--- src/rtl/ncpu32k_wb_rr_arbiter_pkg.sv ---
// Shared definitions for the writeback round-robin arbiter: tag layout and
// functional-unit way indices (bit order of the per-FU vectors).
package ncpu32k_wb_rr_arbiter_pkg;

    // Tag layout: {branch_op, exc[3:0]}
    localparam int TAG_EXC_W     = 4;
    localparam int TAG_BRANCH_OP = 4;

    typedef struct packed {
        logic                 branch_op;
        logic [TAG_EXC_W-1:0] exc;
    } wb_tag_t;

    // Writeback way indices; way 0 is the reset-time highest priority
    localparam int WB_WAY_EPU = 0;
    localparam int WB_WAY_ALU = 1;
    localparam int WB_WAY_LPU = 2;
    localparam int WB_WAY_AGU = 3;
    localparam int WB_WAY_FPU = 4;

endpackage

--- src/rtl/ncpu32k_wb_rr_arbiter_if.sv ---
// Writeback bus between the functional units, the arbiter and the ROB.
// "slave" is the arbiter's view; "master" is the FU/ROB environment's view.
interface ncpu32k_wb_rr_arbiter_if
    import ncpu32k_wb_rr_arbiter_pkg::*;
#(
    parameter int WAYS      = 5,
    parameter int DW        = 32,
    parameter int TAG_WIDTH = 5,
    parameter int ID_WIDTH  = 4
);
    // Functional-unit side
    logic [WAYS-1:0]           fu_wb_BVALID;
    logic [WAYS-1:0]           fu_wb_BREADY;
    logic [WAYS*DW-1:0]        fu_wb_BDATA;
    logic [WAYS*TAG_WIDTH-1:0] fu_wb_BTAG;
    logic [WAYS*ID_WIDTH-1:0]  fu_wb_id;

    // ROB side
    logic                      rob_wb_BVALID;
    logic                      rob_wb_BREADY;
    logic [DW-1:0]             rob_wb_BDATA;
    logic [TAG_WIDTH-1:0]      rob_wb_BTAG;
    logic [ID_WIDTH-1:0]       rob_wb_id;
    logic [WAYS-1:0]           rob_wb_way;

    modport slave (
        input  fu_wb_BVALID, fu_wb_BDATA, fu_wb_BTAG, fu_wb_id, rob_wb_BREADY,
        output fu_wb_BREADY, rob_wb_BVALID, rob_wb_BDATA, rob_wb_BTAG,
               rob_wb_id, rob_wb_way
    );

    modport master (
        output fu_wb_BVALID, fu_wb_BDATA, fu_wb_BTAG, fu_wb_id, rob_wb_BREADY,
        input  fu_wb_BREADY, rob_wb_BVALID, rob_wb_BDATA, rob_wb_BTAG,
               rob_wb_id, rob_wb_way
    );

endinterface

--- src/rtl/ncpu32k_wb_rr_arbiter_pick.sv ---
// Combinational one-hot round-robin picker. The request vector is doubled so
// that the search starting at the priority bit wraps around naturally; the
// subtraction clears the first request at or above prio and the AND keeps it.
module ncpu32k_rr_pick
    import ncpu32k_wb_rr_arbiter_pkg::*;
#(
    parameter int WAYS = 5
) (
    input  logic [WAYS-1:0] req,
    input  logic [WAYS-1:0] prio,
    output logic [WAYS-1:0] gnt
);

    logic [2*WAYS-1:0] dbl_req_s;
    logic [2*WAYS-1:0] dbl_gnt_s;

    assign dbl_req_s = {req, req};
    assign dbl_gnt_s = dbl_req_s & ~(dbl_req_s - {{WAYS{1'b0}}, prio});
    assign gnt       = dbl_gnt_s[WAYS-1:0] | dbl_gnt_s[2*WAYS-1:WAYS];

endmodule

--- src/rtl/ncpu32k_wb_rr_arbiter.sv ---
// Writeback-stage arbiter: picks one FU result per cycle with round-robin
// fairness and registers it into a single output stage feeding the ROB
// write port and the bypass network.
module ncpu32k_wb_rr_arbiter
    import ncpu32k_wb_rr_arbiter_pkg::*;
#(
    parameter int WAYS      = 5,
    parameter int DW        = 32,
    parameter int TAG_WIDTH = 5,
    parameter int ID_WIDTH  = 4
) (
    input  logic                   clk,
    input  logic                   rst,
    input  logic                   flush,
    ncpu32k_wb_rr_arbiter_if.slave bus
);

    localparam logic [WAYS-1:0] PRIO_RST = WAYS'(1) << WB_WAY_EPU;

    logic [WAYS-1:0]      prio_ptr_r;
    logic [WAYS-1:0]      gnt_s;
    logic [WAYS-1:0]      fu_bready_s;
    logic                 out_free_s;
    logic                 grant_en_s;
    logic                 accept_s;

    logic [DW-1:0]        sel_data_s;
    logic [TAG_WIDTH-1:0] sel_tag_s;
    logic [ID_WIDTH-1:0]  sel_id_s;

    logic                 rob_valid_r;
    logic [DW-1:0]        rob_data_r;
    logic [TAG_WIDTH-1:0] rob_tag_r;
    logic [ID_WIDTH-1:0]  rob_id_r;
    logic [WAYS-1:0]      rob_way_r;

    ncpu32k_rr_pick #(
        .WAYS (WAYS)
    ) u_pick (
        .req  (bus.fu_wb_BVALID),
        .prio (prio_ptr_r),
        .gnt  (gnt_s)
    );

    // The output stage can take a new beat when empty or draining this cycle;
    // reset and flush suppress any grant so nothing is lost from an FU.
    assign out_free_s  = ~rob_valid_r | bus.rob_wb_BREADY;
    assign grant_en_s  = out_free_s & ~flush & ~rst;
    assign fu_bready_s = grant_en_s ? gnt_s : {WAYS{1'b0}};
    assign accept_s    = |fu_bready_s;

    assign bus.fu_wb_BREADY  = fu_bready_s;
    assign bus.rob_wb_BVALID = rob_valid_r;
    assign bus.rob_wb_BDATA  = rob_data_r;
    assign bus.rob_wb_BTAG   = rob_tag_r;
    assign bus.rob_wb_id     = rob_id_r;
    assign bus.rob_wb_way    = rob_way_r;

    // One-hot AND-OR mux of the granted way's payload.
    always_comb begin
        sel_data_s = {DW{1'b0}};
        sel_tag_s  = {TAG_WIDTH{1'b0}};
        sel_id_s   = {ID_WIDTH{1'b0}};
        for (int i = 0; i < WAYS; i++) begin
            sel_data_s = sel_data_s | (bus.fu_wb_BDATA[i*DW +: DW] & {DW{gnt_s[i]}});
            sel_tag_s  = sel_tag_s  | (bus.fu_wb_BTAG[i*TAG_WIDTH +: TAG_WIDTH] & {TAG_WIDTH{gnt_s[i]}});
            sel_id_s   = sel_id_s   | (bus.fu_wb_id[i*ID_WIDTH +: ID_WIDTH] & {ID_WIDTH{gnt_s[i]}});
        end
    end

    // Priority pointer moves to the way just after the accepted one.
    always_ff @(posedge clk) begin
        if (rst) begin
            prio_ptr_r <= PRIO_RST;
        end else if (accept_s) begin
            prio_ptr_r <= {fu_bready_s[WAYS-2:0], fu_bready_s[WAYS-1]};
        end else begin
            prio_ptr_r <= prio_ptr_r;
        end
    end

    // Output stage: load on accept, empty on ROB take or flush, else hold.
    always_ff @(posedge clk) begin
        if (rst) begin
            rob_valid_r <= 1'b0;
            rob_data_r  <= {DW{1'b0}};
            rob_tag_r   <= {TAG_WIDTH{1'b0}};
            rob_id_r    <= {ID_WIDTH{1'b0}};
            rob_way_r   <= {WAYS{1'b0}};
        end else if (flush) begin
            rob_valid_r <= 1'b0;
        end else if (accept_s) begin
            rob_valid_r <= 1'b1;
            rob_data_r  <= sel_data_s;
            rob_tag_r   <= sel_tag_s;
            rob_id_r    <= sel_id_s;
            rob_way_r   <= fu_bready_s;
        end else if (bus.rob_wb_BREADY) begin
            rob_valid_r <= 1'b0;
        end else begin
            rob_valid_r <= rob_valid_r;
        end
    end

endmodule
--- src/flat_wrapper.sv ---
// flat-port wrapper written by rule: the top's interface ports become plain ports
module ncpu32k_wb_rr_arbiter_flat import ncpu32k_wb_rr_arbiter_pkg::*;
#(
    parameter int WAYS      = 5,
    parameter int DW        = 32,
    parameter int TAG_WIDTH = 5,
    parameter int ID_WIDTH  = 4
)
  (clk, rst, flush, bus_fu_wb_BVALID, bus_fu_wb_BDATA, bus_fu_wb_BTAG, bus_fu_wb_id, bus_rob_wb_BREADY, bus_fu_wb_BREADY, bus_rob_wb_BVALID, bus_rob_wb_BDATA, bus_rob_wb_BTAG, bus_rob_wb_id, bus_rob_wb_way);
  ncpu32k_wb_rr_arbiter_if #(.WAYS(WAYS), .DW(DW), .TAG_WIDTH(TAG_WIDTH), .ID_WIDTH(ID_WIDTH)) bus_i ();
  input  logic clk;
  input  logic rst;
  input  logic flush;
  input wire logic [$bits(bus_i.fu_wb_BVALID)-1:0] bus_fu_wb_BVALID;
  input wire logic [$bits(bus_i.fu_wb_BDATA)-1:0] bus_fu_wb_BDATA;
  input wire logic [$bits(bus_i.fu_wb_BTAG)-1:0] bus_fu_wb_BTAG;
  input wire logic [$bits(bus_i.fu_wb_id)-1:0] bus_fu_wb_id;
  input wire logic [$bits(bus_i.rob_wb_BREADY)-1:0] bus_rob_wb_BREADY;
  output wire logic [$bits(bus_i.fu_wb_BREADY)-1:0] bus_fu_wb_BREADY;
  output wire logic [$bits(bus_i.rob_wb_BVALID)-1:0] bus_rob_wb_BVALID;
  output wire logic [$bits(bus_i.rob_wb_BDATA)-1:0] bus_rob_wb_BDATA;
  output wire logic [$bits(bus_i.rob_wb_BTAG)-1:0] bus_rob_wb_BTAG;
  output wire logic [$bits(bus_i.rob_wb_id)-1:0] bus_rob_wb_id;
  output wire logic [$bits(bus_i.rob_wb_way)-1:0] bus_rob_wb_way;
  assign bus_i.fu_wb_BVALID = bus_fu_wb_BVALID;
  assign bus_i.fu_wb_BDATA = bus_fu_wb_BDATA;
  assign bus_i.fu_wb_BTAG = bus_fu_wb_BTAG;
  assign bus_i.fu_wb_id = bus_fu_wb_id;
  assign bus_i.rob_wb_BREADY = bus_rob_wb_BREADY;
  assign bus_fu_wb_BREADY = bus_i.fu_wb_BREADY;
  assign bus_rob_wb_BVALID = bus_i.rob_wb_BVALID;
  assign bus_rob_wb_BDATA = bus_i.rob_wb_BDATA;
  assign bus_rob_wb_BTAG = bus_i.rob_wb_BTAG;
  assign bus_rob_wb_id = bus_i.rob_wb_id;
  assign bus_rob_wb_way = bus_i.rob_wb_way;
  ncpu32k_wb_rr_arbiter #(.WAYS(WAYS), .DW(DW), .TAG_WIDTH(TAG_WIDTH), .ID_WIDTH(ID_WIDTH)) u_core (.clk(clk), .rst(rst), .flush(flush), .bus(bus_i));
endmodule
--- config.mk ---
export PLATFORM = asap7
export DESIGN_NAME = ncpu32k_wb_rr_arbiter_flat
export DESIGN_NICKNAME = d
export VERILOG_FILES = /design/src/rtl/ncpu32k_wb_rr_arbiter_pkg.sv /design/src/rtl/ncpu32k_wb_rr_arbiter_if.sv /design/src/rtl/ncpu32k_wb_rr_arbiter_pick.sv /design/src/rtl/ncpu32k_wb_rr_arbiter.sv /design/src/flat_wrapper.sv
export SDC_FILE = /design/constraint.sdc
export NUM_CORES = 1
export LEC_CHECK = 0
export ABC_CLOCK_PERIOD_IN_PS = 1165
export BUFFER_PORTS_ARGS = -buffer_cell BUFx4_ASAP7_75t_R
export CORE_ASPECT_RATIO = 1.75
export CORE_UTILIZATION = 29
export CORNER = TC
export CTS_CLUSTER_SIZE = 10
export DETAILED_ROUTE_END_ITERATION = 16
export SYNTH_ARGS = -nofsm -noshare
export SYNTH_HDL_FRONTEND = slang
export SYNTH_SLANG_ARGS = --single-unit
export TNS_END_PERCENT = 5
--- constraint.sdc ---
# times in ps, capacitances in fF
create_clock -name clk -period 1165 [get_ports clk]
set_input_delay 233 -clock clk [delete_from_list [all_inputs] [get_ports clk]]
set_output_delay 233 -clock clk [all_outputs]
set_load 3 [all_outputs]
==> run_summary.xml, run 1 <==
<?xml version="1.0" encoding="UTF-8"?>
<metrics>
  <group name="status">
    <metric name="status" unit="">completed</metric>
  </group>
  <group name="layout">
    <metric name="finalInstanceArea" unit="µm²">90.6</metric>
    <metric name="flow.area_growth_from_synthesis" unit="%">45.1</metric>
    <metric name="drive_above_1_share" unit="">0.628</metric>
    <metric name="insertedDiodeCount" unit="">0</metric>
    <metric name="finish.net_count" unit="">966</metric>
    <metric name="num-fill-cells" unit="">1121</metric>
  </group>
  <group name="sta">
    <metric name="slew-limit-headroom" unit="">0.424</metric>
    <metric name="finalSetupTns" unit="ps">0</metric>
    <metric name="worst-slew-pin-transition" unit="ps">184</metric>
    <metric name="setup_viol_count_final" unit="">0</metric>
    <metric name="max_frequency" unit="MHz">1280</metric>
    <metric name="finalCriticalPeriod" unit="ps">783</metric>
    <metric name="grt_setup_unrepaired" unit="">no</metric>
    <metric name="slew_viol_final" unit="">0</metric>
    <metric name="final_min_period_over_clock_period" unit="">0.672</metric>
    <metric name="finClkSkew" unit="ps">4.15</metric>
    <metric name="timing_hold_violations_final" unit="">0</metric>
  </group>
  <group name="die">
    <metric name="top_level_ports" unit="">266</metric>
    <metric name="design.die.area" unit="µm²">280</metric>
    <metric name="core" unit="µm²">211</metric>
    <metric name="placementRows" unit="">71</metric>
    <metric name="start_util" unit="">0.296</metric>
    <metric name="die_w" unit="µm">13.1</metric>
    <metric name="die_h" unit="µm">21.4</metric>
  </group>
  <group name="route">
    <metric name="total_m4_wirelength_after_detailed_routing" unit="µm">273</metric>
    <metric name="wl_m3" unit="µm">1180</metric>
    <metric name="wl" unit="µm">2440</metric>
    <metric name="first_iter_violations" unit="">202</metric>
    <metric name="post-route-drc-count" unit="">0</metric>
    <metric name="drt_first_pass_iters" unit="">4</metric>
    <metric name="avgRoutedWirePerCell" unit="µm">2.72</metric>
    <metric name="drt-m2-wl" unit="µm">773</metric>
    <metric name="vias" unit="">6712</metric>
    <metric name="ant_nets" unit="">0</metric>
    <metric name="viasPerCell" unit="">7.51</metric>
  </group>
  <group name="yosys">
    <metric name="ys_top_cells_by_count" unit="">62 x OA211x2_ASAP7_75t_R, 56 x BUFx2_ASAP7_75t_R, 50 x INVx1_ASAP7_75t_R</metric>
    <metric name="postSynthNetCount" unit="">751</metric>
    <metric name="yosys.cell_count.top_type" unit="">OA211x2_ASAP7_75t_R</metric>
    <metric name="synth.ff_latch_count" unit="">48</metric>
    <metric name="yosys_most_used_dff" unit="">DFFHQNx1_ASAP7_75t_R</metric>
    <metric name="synth_area" unit="µm²">62.4</metric>
    <metric name="yosysSeqAreaShare" unit="">0.224</metric>
    <metric name="postSynthAreaPerCell" unit="µm²">0.116</metric>
    <metric name="number_of_warning_messages_in_the_yosys_log" unit="">1</metric>
    <metric name="async_reset_ff_frac" unit="">0</metric>
    <metric name="post-synth-top-area-cell" unit="">DFFHQNx1_ASAP7_75t_R</metric>
    <metric name="synth.top_cell.area_share" unit="">0.224</metric>
    <metric name="postSynthCellCount" unit="">536</metric>
    <metric name="synthDistinctLibCells" unit="">32</metric>
    <metric name="synthTopCellsByArea" unit="">DFFHQNx1_ASAP7_75t_R 22%, OA211x2_ASAP7_75t_R 12%, AO221x1_ASAP7_75t_R 10%</metric>
  </group>
  <group name="global_route">
    <metric name="grt_first_pass_wirelength" unit="µm">3560</metric>
    <metric name="overflow" unit="">0</metric>
    <metric name="grt_start_max_net_pins" unit="">70</metric>
    <metric name="via_count_of_the_first_global_routing_pass" unit="">6487</metric>
    <metric name="global_route.usage.total" unit="">0.102</metric>
  </group>
  <group name="clock_network">
    <metric name="tritoncts_clock_tree" unit="">built</metric>
    <metric name="h-tree-depth" unit="">2</metric>
    <metric name="postCtsSetupBuffers" unit="">0</metric>
    <metric name="clockRootBuffer" unit="">BUFx4_ASAP7_75t_R</metric>
    <metric name="cts.path.max_buffers" unit="">2</metric>
    <metric name="numCtsBuffers" unit="">5</metric>
    <metric name="cts-hold-fix-buffers" unit="">0</metric>
    <metric name="cts.reportedPaths.clkPinSlew" unit="ps">29</metric>
    <metric name="clock_latency" unit="ps">60</metric>
    <metric name="cts.sinks" unit="">48</metric>
    <metric name="postCtsResizedCells" unit="">0</metric>
  </group>
  <group name="worst_setup_path">
    <metric name="cp-end-kind" unit="">output pin</metric>
    <metric name="data_required_time_of_the_critical_path" unit="ps">932</metric>
    <metric name="crit_path_max_fanout" unit="">69</metric>
    <metric name="cp.arrival" unit="ps">550</metric>
    <metric name="path_class" unit="">primary input to output pin</metric>
    <metric name="setup.worst_path.start_class" unit="">primary input</metric>
  </group>
  <group name="pwr">
    <metric name="power.density" unit="nW/µm²">2130</metric>
    <metric name="power.ir.vdd_worst" unit="mV">1.10</metric>
    <metric name="leakage" unit="nW">90.1</metric>
  </group>
  <group name="placed_design">
    <metric name="globalplace.congestion" unit="">0.551</metric>
    <metric name="place.port_buffers" unit="">265</metric>
    <metric name="placed_cell_area" unit="µm²">89.1</metric>
    <metric name="hpwl" unit="µm">1790</metric>
  </group>
  <group name="run">
    <metric name="maxCapViolations" unit="">0</metric>
  </group>
  <group name="hold_path">
    <metric name="min_path_type" unit="">flop to flop</metric>
  </group>
</metrics>
[critical path, stage by stage]
cell                 delay (ps)
BUFx4_ASAP7_75t_R            56
NAND2x1_ASAP7_75t_R          56
AND3x1_ASAP7_75t_R           36
AO31x2_ASAP7_75t_R           86
AND2x2_ASAP7_75t_R           43
BUFx4_ASAP7_75t_R            27
[logic make-up (layout without fill, tap and decap cells)]
kind of cell	count (synthesis)	after routing	share of synthesized area
simple gates	153	153	0.220
compound gates	212	212	0.418
flops	48	48	0.224
buf+inv	116	332	0.119
fa+ha+maj	4	4	0.00957
xor+xnor	3	3	0.00794
[state kept, by name, indices dropped and copies added (netlist names)]
signal	flops
u_core.bus.rob_wb_BTAG	5
u_core.bus.rob_wb_BDATA	32
u_core.bus.rob_wb_way	3
u_core.prio_ptr_r	3
u_core.bus.rob_wb_BVALID	1
u_core.bus.rob_wb_id	4
[layer usage]
layer,vias to the layer above,global-route usage,share of wire
M7,-,0,0
M6,0,0,0
M5,0,0.0542,0.086
M4,166,0.0369,0.11
M3,597,0.207,0.48
M2,3465,0.199,0.32
M1,2484,-,-
[power by group]
| group | internal (mW) | leakage, nW | switching (mW) |
|---|---|---|---|
| logic | 0.0545 | 77.2 | 0.0373 |
| clock network | 0.0264 | 2.17 | 0.0174 |
| registers | 0.0554 | 10.7 | 0.00174 |
| total | 0.136 | 90.1 | 0.0565 |
[area by class of cell]
class / count / area, µm² / area share
clock buffers: 8 / 1.50 / 0.0166
inverters: 53 / 2.38 / 0.0262
multi-input cells: 372 / 41.0 / 0.453
flip-flops and latches: 48 / 14.0 / 0.155
well taps: 142 / 4.14 / 0.0457
repair buffers: 271 / 27.6 / 0.304
[final timing paths]
path / from / endpoint / slack [ps] / depth (start not counted)
min reg2reg: u_core.bus.rob_wb_way[4]$_SDFFE_PP0P_ / u_core.bus.rob_wb_way[4]$_SDFFE_PP0P_ / 68 / 2
max: bus_fu_wb_BVALID[4] / bus_fu_wb_BREADY[2] / 382 / 6
min: u_core.bus.rob_wb_way[4]$_SDFFE_PP0P_ / u_core.bus.rob_wb_way[4]$_SDFFE_PP0P_ / 68 / 2
max reg2reg: u_core.bus.rob_wb_way[0]$_SDFFE_PP0P_ / u_core.bus.rob_wb_BDATA[21]$_SDFFE_PP0P_ / 634 / 9
[metrics by stage]
step                      instances  setup slack [ps]  total power [mW]  hold WS (ps)   util
after floorplan                 536               455             0.119          76.7      -
after global placement          886               385             0.151          68.5  0.422
after detailed placement        886               381             0.151          67.8  0.422
after CTS                       894               381             0.194          67.6  0.429
after global routing            894               367             0.199          71.3  0.429
final                           894               382             0.193          67.6  0.429
[layout by cell type, fill, tap and decap left out, types with 3 or more instances in the layout]
cell type / netlist / layout
AOI21x1_ASAP7_75t_R: 5 / 5
NOR2x1_ASAP7_75t_R: 6 / 6
AO32x1_ASAP7_75t_R: 46 / 46
INVx1_ASAP7_75t_R: 50 / 50
BUFx4_ASAP7_75t_R: 0 / 270
OR4x1_ASAP7_75t_R: 24 / 24
BUFx3_ASAP7_75t_R: 0 / 6
NAND2x1_ASAP7_75t_R: 3 / 3
OR2x2_ASAP7_75t_R: 42 / 42
AND3x1_ASAP7_75t_R: 26 / 26
DFFHQNx1_ASAP7_75t_R: 48 / 48
MAJx2_ASAP7_75t_R: 3 / 3
OA21x2_ASAP7_75t_R: 44 / 44
OA211x2_ASAP7_75t_R: 62 / 62
AO31x2_ASAP7_75t_R: 4 / 4
AO221x1_ASAP7_75t_R: 43 / 43
AND2x2_ASAP7_75t_R: 30 / 30
OR3x1_ASAP7_75t_R: 21 / 21
(Power assumes the default switching activity.)
==> run 2, diff against run 1 <==
Settings changed: ABC_AREA set to 1, ABC_CLOCK_PERIOD_IN_PS 1165 to 790.
Clock period 1165 ps to 790 ps, I/O delays scaled along.
==> run_summary.xml, run 2 <==
<?xml version="1.0" encoding="UTF-8"?>
<metrics>
  <group name="status">
    <metric name="status" unit="">completed</metric>
  </group>
  <group name="yosys">
    <metric name="yosys.cell_count.top_type" unit="">NOR2x1_ASAP7_75t_R</metric>
    <metric name="postSynthNetCount" unit="">1073</metric>
    <metric name="post-synth-top-area-cell" unit="">NOR2x1_ASAP7_75t_R</metric>
    <metric name="number_of_warning_messages_in_the_yosys_log" unit="">1</metric>
    <metric name="synthDistinctLibCells" unit="">25</metric>
    <metric name="postSynthAreaPerCell" unit="µm²">0.0998</metric>
    <metric name="async_reset_ff_frac" unit="">0</metric>
    <metric name="postSynthCellCount" unit="">858</metric>
    <metric name="synth_area" unit="µm²">85.6</metric>
    <metric name="yosys_most_used_dff" unit="">DFFHQNx1_ASAP7_75t_R</metric>
    <metric name="synth.top_cell.area_share" unit="">0.227</metric>
    <metric name="synth.ff_latch_count" unit="">48</metric>
    <metric name="ys_top_cells_by_count" unit="">222 x NOR2x1_ASAP7_75t_R, 191 x INVx1_ASAP7_75t_R, 173 x NAND2x1_ASAP7_75t_R</metric>
    <metric name="yosysSeqAreaShare" unit="">0.163</metric>
    <metric name="synthTopCellsByArea" unit="">NOR2x1_ASAP7_75t_R 23%, NAND2x1_ASAP7_75t_R 18%, DFFHQNx1_ASAP7_75t_R 16%</metric>
  </group>
  <group name="worst_setup_path">
    <metric name="worst_path_cell_chain" unit="">BUFx4, NOR2x2, FAx1, INVx1, OAI21x1, OAI21x1, XOR2x2, INVx1, AOI21x1, OAI21x1, NAND2x2, BUFx3, OAI21x1, NOR2x2</metric>
    <metric name="path_class" unit="">primary input to flop</metric>
    <metric name="reg2reg_from" unit="">u_core.bus.rob_wb_way[0]$_SDFFE_PP0P_</metric>
    <metric name="setup.worst_path.start_class" unit="">primary input</metric>
    <metric name="data_required_time_of_the_critical_path" unit="ps">828</metric>
    <metric name="crit_path_max_fanout" unit="">37</metric>
    <metric name="reg2reg_slack" unit="ps">277</metric>
    <metric name="cp.arrival" unit="ps">588</metric>
    <metric name="critical_path.max_stage_delay" unit="ps">113</metric>
    <metric name="worstRegToRegCells" unit="">13</metric>
    <metric name="crit_top_cell" unit="">OAI21x1_ASAP7_75t_R</metric>
    <metric name="cp-end-kind" unit="">flop</metric>
    <metric name="cp_slowest_cell" unit="">NAND2x2_ASAP7_75t_R</metric>
    <metric name="reg2reg_to" unit="">u_core.bus.rob_wb_BDATA[6]$_SDFFE_PP0P_</metric>
  </group>
  <group name="hold_path">
    <metric name="min_path_type" unit="">flop to flop</metric>
    <metric name="timing.hold.worst_path_depth" unit="">3</metric>
    <metric name="hp-start" unit="">u_core.bus.rob_wb_BDATA[1]$_SDFFE_PP0P_</metric>
    <metric name="endpoint_of_the_worst_hold_timing_path" unit="">u_core.bus.rob_wb_BDATA[1]$_SDFFE_PP0P_</metric>
  </group>
  <group name="clock_network">
    <metric name="postCtsResizedCells" unit="">0</metric>
    <metric name="cts.reportedPaths.clkPinSlew" unit="ps">18</metric>
    <metric name="h-tree-depth" unit="">2</metric>
    <metric name="clockRootBuffer" unit="">BUFx8_ASAP7_75t_R</metric>
    <metric name="cts.path.max_buffers" unit="">2</metric>
    <metric name="cts-hold-fix-buffers" unit="">0</metric>
    <metric name="cts.sinks" unit="">48</metric>
    <metric name="numCtsBuffers" unit="">5</metric>
    <metric name="clock_latency" unit="ps">51</metric>
    <metric name="tritoncts_clock_tree" unit="">built</metric>
    <metric name="postCtsSetupBuffers" unit="">0</metric>
  </group>
  <group name="global_route">
    <metric name="m4_usage" unit="">0.0212</metric>
    <metric name="use_m2" unit="">0.147</metric>
    <metric name="overflow" unit="">0</metric>
    <metric name="global_route.peak_usage_layer" unit="">M3</metric>
    <metric name="via_count_of_the_first_global_routing_pass" unit="">7064</metric>
    <metric name="global_route.usage.total" unit="">0.0799</metric>
    <metric name="m3_usage" unit="">0.167</metric>
    <metric name="grt_first_pass_wirelength" unit="µm">3660</metric>
    <metric name="grt_start_max_net_pins" unit="">44</metric>
  </group>
  <group name="placed_design">
    <metric name="place.port_buffers" unit="">265</metric>
    <metric name="hpwl" unit="µm">1920</metric>
    <metric name="post-place-cells" unit="">1251</metric>
    <metric name="globalplace.congestion" unit="">0.530</metric>
  </group>
  <group name="layout">
    <metric name="insertedDiodeCount" unit="">0</metric>
    <metric name="final-instance-count-excl-fill" unit="">1258</metric>
    <metric name="num-fill-cells" unit="">1572</metric>
    <metric name="final_cell_mix" unit="">265 x BUFx4_ASAP7_75t_R, 222 x NOR2x1_ASAP7_75t_R, 190 x INVx1_ASAP7_75t_R</metric>
    <metric name="flow.area_growth_from_synthesis" unit="%">34.6</metric>
    <metric name="finish.net_count" unit="">1307</metric>
    <metric name="drive_above_1_share" unit="">0.310</metric>
    <metric name="layout.cells.most_common" unit="">BUFx4_ASAP7_75t_R</metric>
    <metric name="largest_reg_flops" unit="">32</metric>
  </group>
  <group name="die">
    <metric name="die_h" unit="µm">24.7</metric>
    <metric name="placementRows" unit="">83</metric>
    <metric name="die_w" unit="µm">15.0</metric>
    <metric name="start_util" unit="">0.295</metric>
    <metric name="top_level_ports" unit="">266</metric>
    <metric name="design.die.area" unit="µm²">371</metric>
    <metric name="core" unit="µm²">290</metric>
  </group>
  <group name="sta">
    <metric name="finalSetupTns" unit="ps">0</metric>
    <metric name="timing_hold_violations_final" unit="">0</metric>
    <metric name="setup_viol_count_final" unit="">0</metric>
    <metric name="finClkSkew" unit="ps">3.20</metric>
    <metric name="slew_viol_final" unit="">0</metric>
    <metric name="max_frequency" unit="MHz">1820</metric>
    <metric name="whs" unit="ps">68.0</metric>
    <metric name="finalCriticalPeriod" unit="ps">550</metric>
    <metric name="slew-limit-headroom" unit="">0.267</metric>
    <metric name="worst-slew-pin-transition" unit="ps">234</metric>
    <metric name="final_min_period_over_clock_period" unit="">0.697</metric>
    <metric name="grt_setup_unrepaired" unit="">no</metric>
  </group>
  <group name="pwr">
    <metric name="power.density" unit="nW/µm²">2750</metric>
    <metric name="leakage" unit="nW">97.0</metric>
    <metric name="fin_total_pwr" unit="mW">0.317</metric>
    <metric name="power.ir.vdd_worst" unit="mV">0.958</metric>
  </group>
  <group name="route">
    <metric name="first_iter_violations" unit="">55</metric>
    <metric name="wl_m3" unit="µm">1160</metric>
    <metric name="total_m4_wirelength_after_detailed_routing" unit="µm">141</metric>
    <metric name="wl" unit="µm">2390</metric>
    <metric name="vias" unit="">6744</metric>
    <metric name="viasPerCell" unit="">5.36</metric>
    <metric name="drt-m2-wl" unit="µm">810</metric>
    <metric name="ant_nets" unit="">0</metric>
    <metric name="avgRoutedWirePerCell" unit="µm">1.90</metric>
    <metric name="post-route-drc-count" unit="">0</metric>
    <metric name="drt_first_pass_iters" unit="">4</metric>
  </group>
  <group name="run">
    <metric name="maxCapViolations" unit="">0</metric>
  </group>
</metrics>
## run 2: routing by layer
metal  vias to the layer above  share of wire
M4                         188          0.059
M3                         317           0.48
M6                           0              0
M7                           -              0
M1                        2920              -
M5                           0           0.12
M2                        3319           0.34
## run 2: through the flow
| stage | area, µm² | utilization | setup slack, ps |
|---|---|---|---|
| CTS | 115 | 0.397 | 236 |
| detailed placement | 114 | 0.393 | 175 |
| global placement | 114 | 0.392 | 179 |
| finish | 115 | 0.397 | 240 |
| global route | 115 | 0.397 | 219 |
| floorplan | 85.6 | - | 151 |
## run 2: cells by family after synthesis
group                      count (synthesis)  share of synthesized area
and+or+nand+nor                          492                      0.578
buffers and inverters                    241                      0.152
AOI/OAI and AO/OA                         74                      0.100
DFF                                       48                      0.163
xor gates and xnor gates                   2                    0.00375
adders and majority gates                  1                    0.00238
## run 2: worst max path at each step
stage                        start                                      end  depth (start not counted)
2_1_floorplan  bus_fu_wb_BVALID[1]                      bus_fu_wb_BREADY[4]                         10
3_3_place_gp   bus_fu_wb_BVALID[0]  u_core.bus.rob_wb_BDATA[3]$_SDFFE_PP0P_                         14
3_5_place_dp   bus_fu_wb_BVALID[0]  u_core.bus.rob_wb_BDATA[6]$_SDFFE_PP0P_                         14
4_1_cts        bus_fu_wb_BVALID[0]  u_core.bus.rob_wb_BDATA[6]$_SDFFE_PP0P_                         14
5_1_grt        bus_fu_wb_BVALID[0]  u_core.bus.rob_wb_BDATA[9]$_SDFFE_PP0P_                         14
6_report       bus_fu_wb_BVALID[0]  u_core.bus.rob_wb_BDATA[6]$_SDFFE_PP0P_                         14
## run 2: power breakdown
part | internal, mW | leakage [nW] | switching, mW
clock | 0.0282 | 1.57 | 0.0250
sequential | 0.0851 | 10.8 | 0.00293
combinational | 0.0737 | 84.7 | 0.102
total | 0.187 | 97.0 | 0.130
## run 2: final cells by class
type / count / area, µm² / area share
well taps: 166 / 4.84 / 0.0420
inverters: 194 / 8.54 / 0.0741
clock buffers: 7 / 1.15 / 0.00999
multi-input cells: 569 / 58.6 / 0.508
flip-flops and latches: 48 / 14.0 / 0.121
repair buffers: 274 / 28.2 / 0.244
## run 2: critical path, delay by kind of cell
family          cells  cell delay, ps
compound gates      5              99
xor+xnor            1              36
fa+ha+maj           1              31
buf+inv             4             114
simple gates        3             143
==> run 3, diff against run 2 <==
Settings changed: ABC_CLOCK_PERIOD_IN_PS 790 to 440.
Clock period 790 ps to 440 ps, I/O delays scaled along.
==> run_summary.xml, run 3 (synthesis gave the netlist of run 2 again) <==
<?xml version="1.0" encoding="UTF-8"?>
<metrics>
  <group name="global_route">
    <metric name="global_route.usage.total" unit="">0.0816</metric>
    <metric name="overflow" unit="">0</metric>
    <metric name="via_count_of_the_first_global_routing_pass" unit="">6902</metric>
    <metric name="grt_start_max_net_pins" unit="">44</metric>
    <metric name="grt_first_pass_wirelength" unit="µm">3680</metric>
  </group>
  <group name="sta">
    <metric name="setup_viol_count_final" unit="">0</metric>
    <metric name="max_frequency" unit="MHz">2370</metric>
    <metric name="slew_viol_final" unit="">0</metric>
    <metric name="worst-slew-pin-transition" unit="ps">127</metric>
    <metric name="timing_hold_violations_final" unit="">0</metric>
    <metric name="finClkSkew" unit="ps">2.92</metric>
    <metric name="finalCriticalPeriod" unit="ps">422</metric>
    <metric name="final_min_period_over_clock_period" unit="">0.960</metric>
    <metric name="finalSetupTns" unit="ps">0</metric>
    <metric name="setup_ws" unit="ps">17.8</metric>
    <metric name="slew-limit-headroom" unit="">0.602</metric>
    <metric name="grt_setup_unrepaired" unit="">no</metric>
  </group>
  <group name="worst_setup_path">
    <metric name="crit_path_max_fanout" unit="">4</metric>
    <metric name="cp_slowest_cell" unit="">DFFHQNx2_ASAP7_75t_R</metric>
    <metric name="setup.worst_path.start_class" unit="">flop</metric>
    <metric name="crit_top_cell" unit="">OAI21x1_ASAP7_75t_R</metric>
    <metric name="worst_path_cell_chain" unit="">NOR2x2, FAx1, INVx1, OAI21x1, OAI21x1, XOR2x2, OAI21x1, NOR2x1, BUFx4</metric>
    <metric name="data_required_time_of_the_critical_path" unit="ps">352</metric>
    <metric name="cp.buffers_inverters" unit="">2</metric>
    <metric name="path_class" unit="">flop to output pin</metric>
    <metric name="cp.arrival" unit="ps">334</metric>
    <metric name="cp-end-kind" unit="">output pin</metric>
    <metric name="crit_family" unit="">flip-flops</metric>
    <metric name="critical_path.max_stage_delay" unit="ps">68</metric>
  </group>
  <group name="route">
    <metric name="avgRoutedWirePerCell" unit="µm">1.92</metric>
    <metric name="drt_first_pass_iters" unit="">4</metric>
    <metric name="ant_nets" unit="">0</metric>
    <metric name="wl_m3" unit="µm">1190</metric>
    <metric name="vias" unit="">6830</metric>
    <metric name="drt-m2-wl" unit="µm">791</metric>
    <metric name="post-route-drc-count" unit="">0</metric>
    <metric name="wl" unit="µm">2460</metric>
    <metric name="viasPerCell" unit="">5.35</metric>
    <metric name="first_iter_violations" unit="">84</metric>
    <metric name="total_m4_wirelength_after_detailed_routing" unit="µm">172</metric>
  </group>
  <group name="hold_path">
    <metric name="min_path_type" unit="">primary input to flop</metric>
  </group>
  <group name="clock_network">
    <metric name="clockRootBuffer" unit="">BUFx8_ASAP7_75t_R</metric>
    <metric name="cts.reportedPaths.clkPinSlew" unit="ps">19</metric>
    <metric name="tritoncts_clock_tree" unit="">built</metric>
    <metric name="h-tree-depth" unit="">2</metric>
    <metric name="cts.sinks" unit="">48</metric>
    <metric name="cts.path.max_buffers" unit="">2</metric>
    <metric name="numCtsBuffers" unit="">5</metric>
    <metric name="clock_latency" unit="ps">50</metric>
  </group>
  <group name="die">
    <metric name="die_w" unit="µm">15.0</metric>
    <metric name="start_util" unit="">0.295</metric>
    <metric name="core" unit="µm²">290</metric>
    <metric name="placementRows" unit="">83</metric>
    <metric name="design.die.area" unit="µm²">371</metric>
    <metric name="die_h" unit="µm">24.7</metric>
    <metric name="top_level_ports" unit="">266</metric>
  </group>
  <group name="layout">
    <metric name="finish.net_count" unit="">1325</metric>
    <metric name="insertedDiodeCount" unit="">0</metric>
    <metric name="flow.area_growth_from_synthesis" unit="%">37.2</metric>
    <metric name="multi_input_gate_area" unit="µm²">58.6</metric>
    <metric name="largest_reg_flops" unit="">32</metric>
    <metric name="num-fill-cells" unit="">1588</metric>
    <metric name="layout.cells.most_common" unit="">BUFx4_ASAP7_75t_R</metric>
    <metric name="final_cell_mix" unit="">265 x BUFx4_ASAP7_75t_R, 222 x NOR2x1_ASAP7_75t_R, 190 x INVx1_ASAP7_75t_R</metric>
    <metric name="regArea" unit="µm²">14.0</metric>
    <metric name="drive_above_1_share" unit="">0.323</metric>
  </group>
  <group name="pwr">
    <metric name="power.ir.vdd_worst" unit="mV">1.67</metric>
    <metric name="leakage" unit="nW">101</metric>
    <metric name="power.density" unit="nW/µm²">4890</metric>
  </group>
  <group name="placed_design">
    <metric name="globalplace.congestion" unit="">0.533</metric>
    <metric name="placement.setup.worst_slack" unit="ps">19.5</metric>
    <metric name="place.port_buffers" unit="">265</metric>
    <metric name="hpwl" unit="µm">2060</metric>
  </group>
  <group name="run">
    <metric name="maxCapViolations" unit="">0</metric>
  </group>
  <group name="status">
    <metric name="status" unit="">completed</metric>
  </group>
</metrics>
## run 3: cell types whose count changed in the layout (fill, tap and decap cells not counted), sizes merged
cell  previous run  this run
BUF            281       299
## run 3: where the power goes
group          internal (mW)  leakage (nW)  switching (mW)
clock network         0.0472          1.47          0.0434
logic                  0.138          89.1           0.188
registers              0.153          10.8         0.00497
## run 3: per-layer routing
layer	up-vias	global-route usage	part of all wire
M7	-	0	0
M3	351	0.170	0.48
M4	196	0.0235	0.070
M1	2956	-	-
M6	0	0	0
M2	3325	0.147	0.32
M5	2	0.0598	0.12
## run 3: final cells by class
type	count	area share
multi-input cells	569	0.499
well taps	166	0.0412
repair buffers	292	0.258
inverters	194	0.0732
flip-flops and latches	48	0.119
clock buffers	7	0.00943
## run 3: stage by stage
step | utilization | hold WS, ps | power (mW) | cell area [µm²] | std cells
2_1_floorplan | - | 74.8 | 0.391 | 85.9 | 858
3_3_place_gp | 0.399 | 66.6 | 0.491 | 116 | 1264
3_5_place_dp | 0.399 | 67.1 | 0.492 | 116 | 1264
4_1_cts | 0.403 | 60.7 | 0.584 | 117 | 1272
5_1_grt | 0.405 | 60.0 | 0.601 | 117 | 1276
6_report | 0.405 | 62.8 | 0.574 | 117 | 1276
## run 3: final timing paths
check | startpoint | end | slack [ps] | cells past startpoint
hold reg to reg | u_core.bus.rob_wb_BDATA[0]$_SDFFE_PP0P_ | u_core.bus.rob_wb_BDATA[0]$_SDFFE_PP0P_ | 67 | 3
setup reg to reg | u_core.prio_ptr_r[0]$_SDFFE_PP1P_ | u_core.bus.rob_wb_BDATA[26]$_SDFFE_PP0P_ | 57 | 14
setup / recovery | u_core.prio_ptr_r[0]$_SDFFE_PP1P_ | bus_fu_wb_BREADY[4] | 18 | 9
hold / removal | rst | u_core.prio_ptr_r[3]$_SDFFE_PP0P_ | 63 | 2
## run 3: timing repair
| action | 4_1_cts | 5_1_grt |
|---|---|---|
| hold buffers | 0 | 0 |
| setup buffers | 1 | 4 |
| pin swaps | 0 | 1 |
| gates resized for setup | 1 | 0 |
| endpoints found under the setup margin | 1 | 1 |
## run 3: worst register-to-register path: cells and delay by family, from the launching register on
family,cells,stage delay (ps)
flip-flops,1,68
adder cells (fa/ha/maj),1,33
XOR/XNOR,1,36
buffers and inverters,3,72
AO/OA/AOI/OAI,3,48
AND/OR/NAND/NOR,6,114
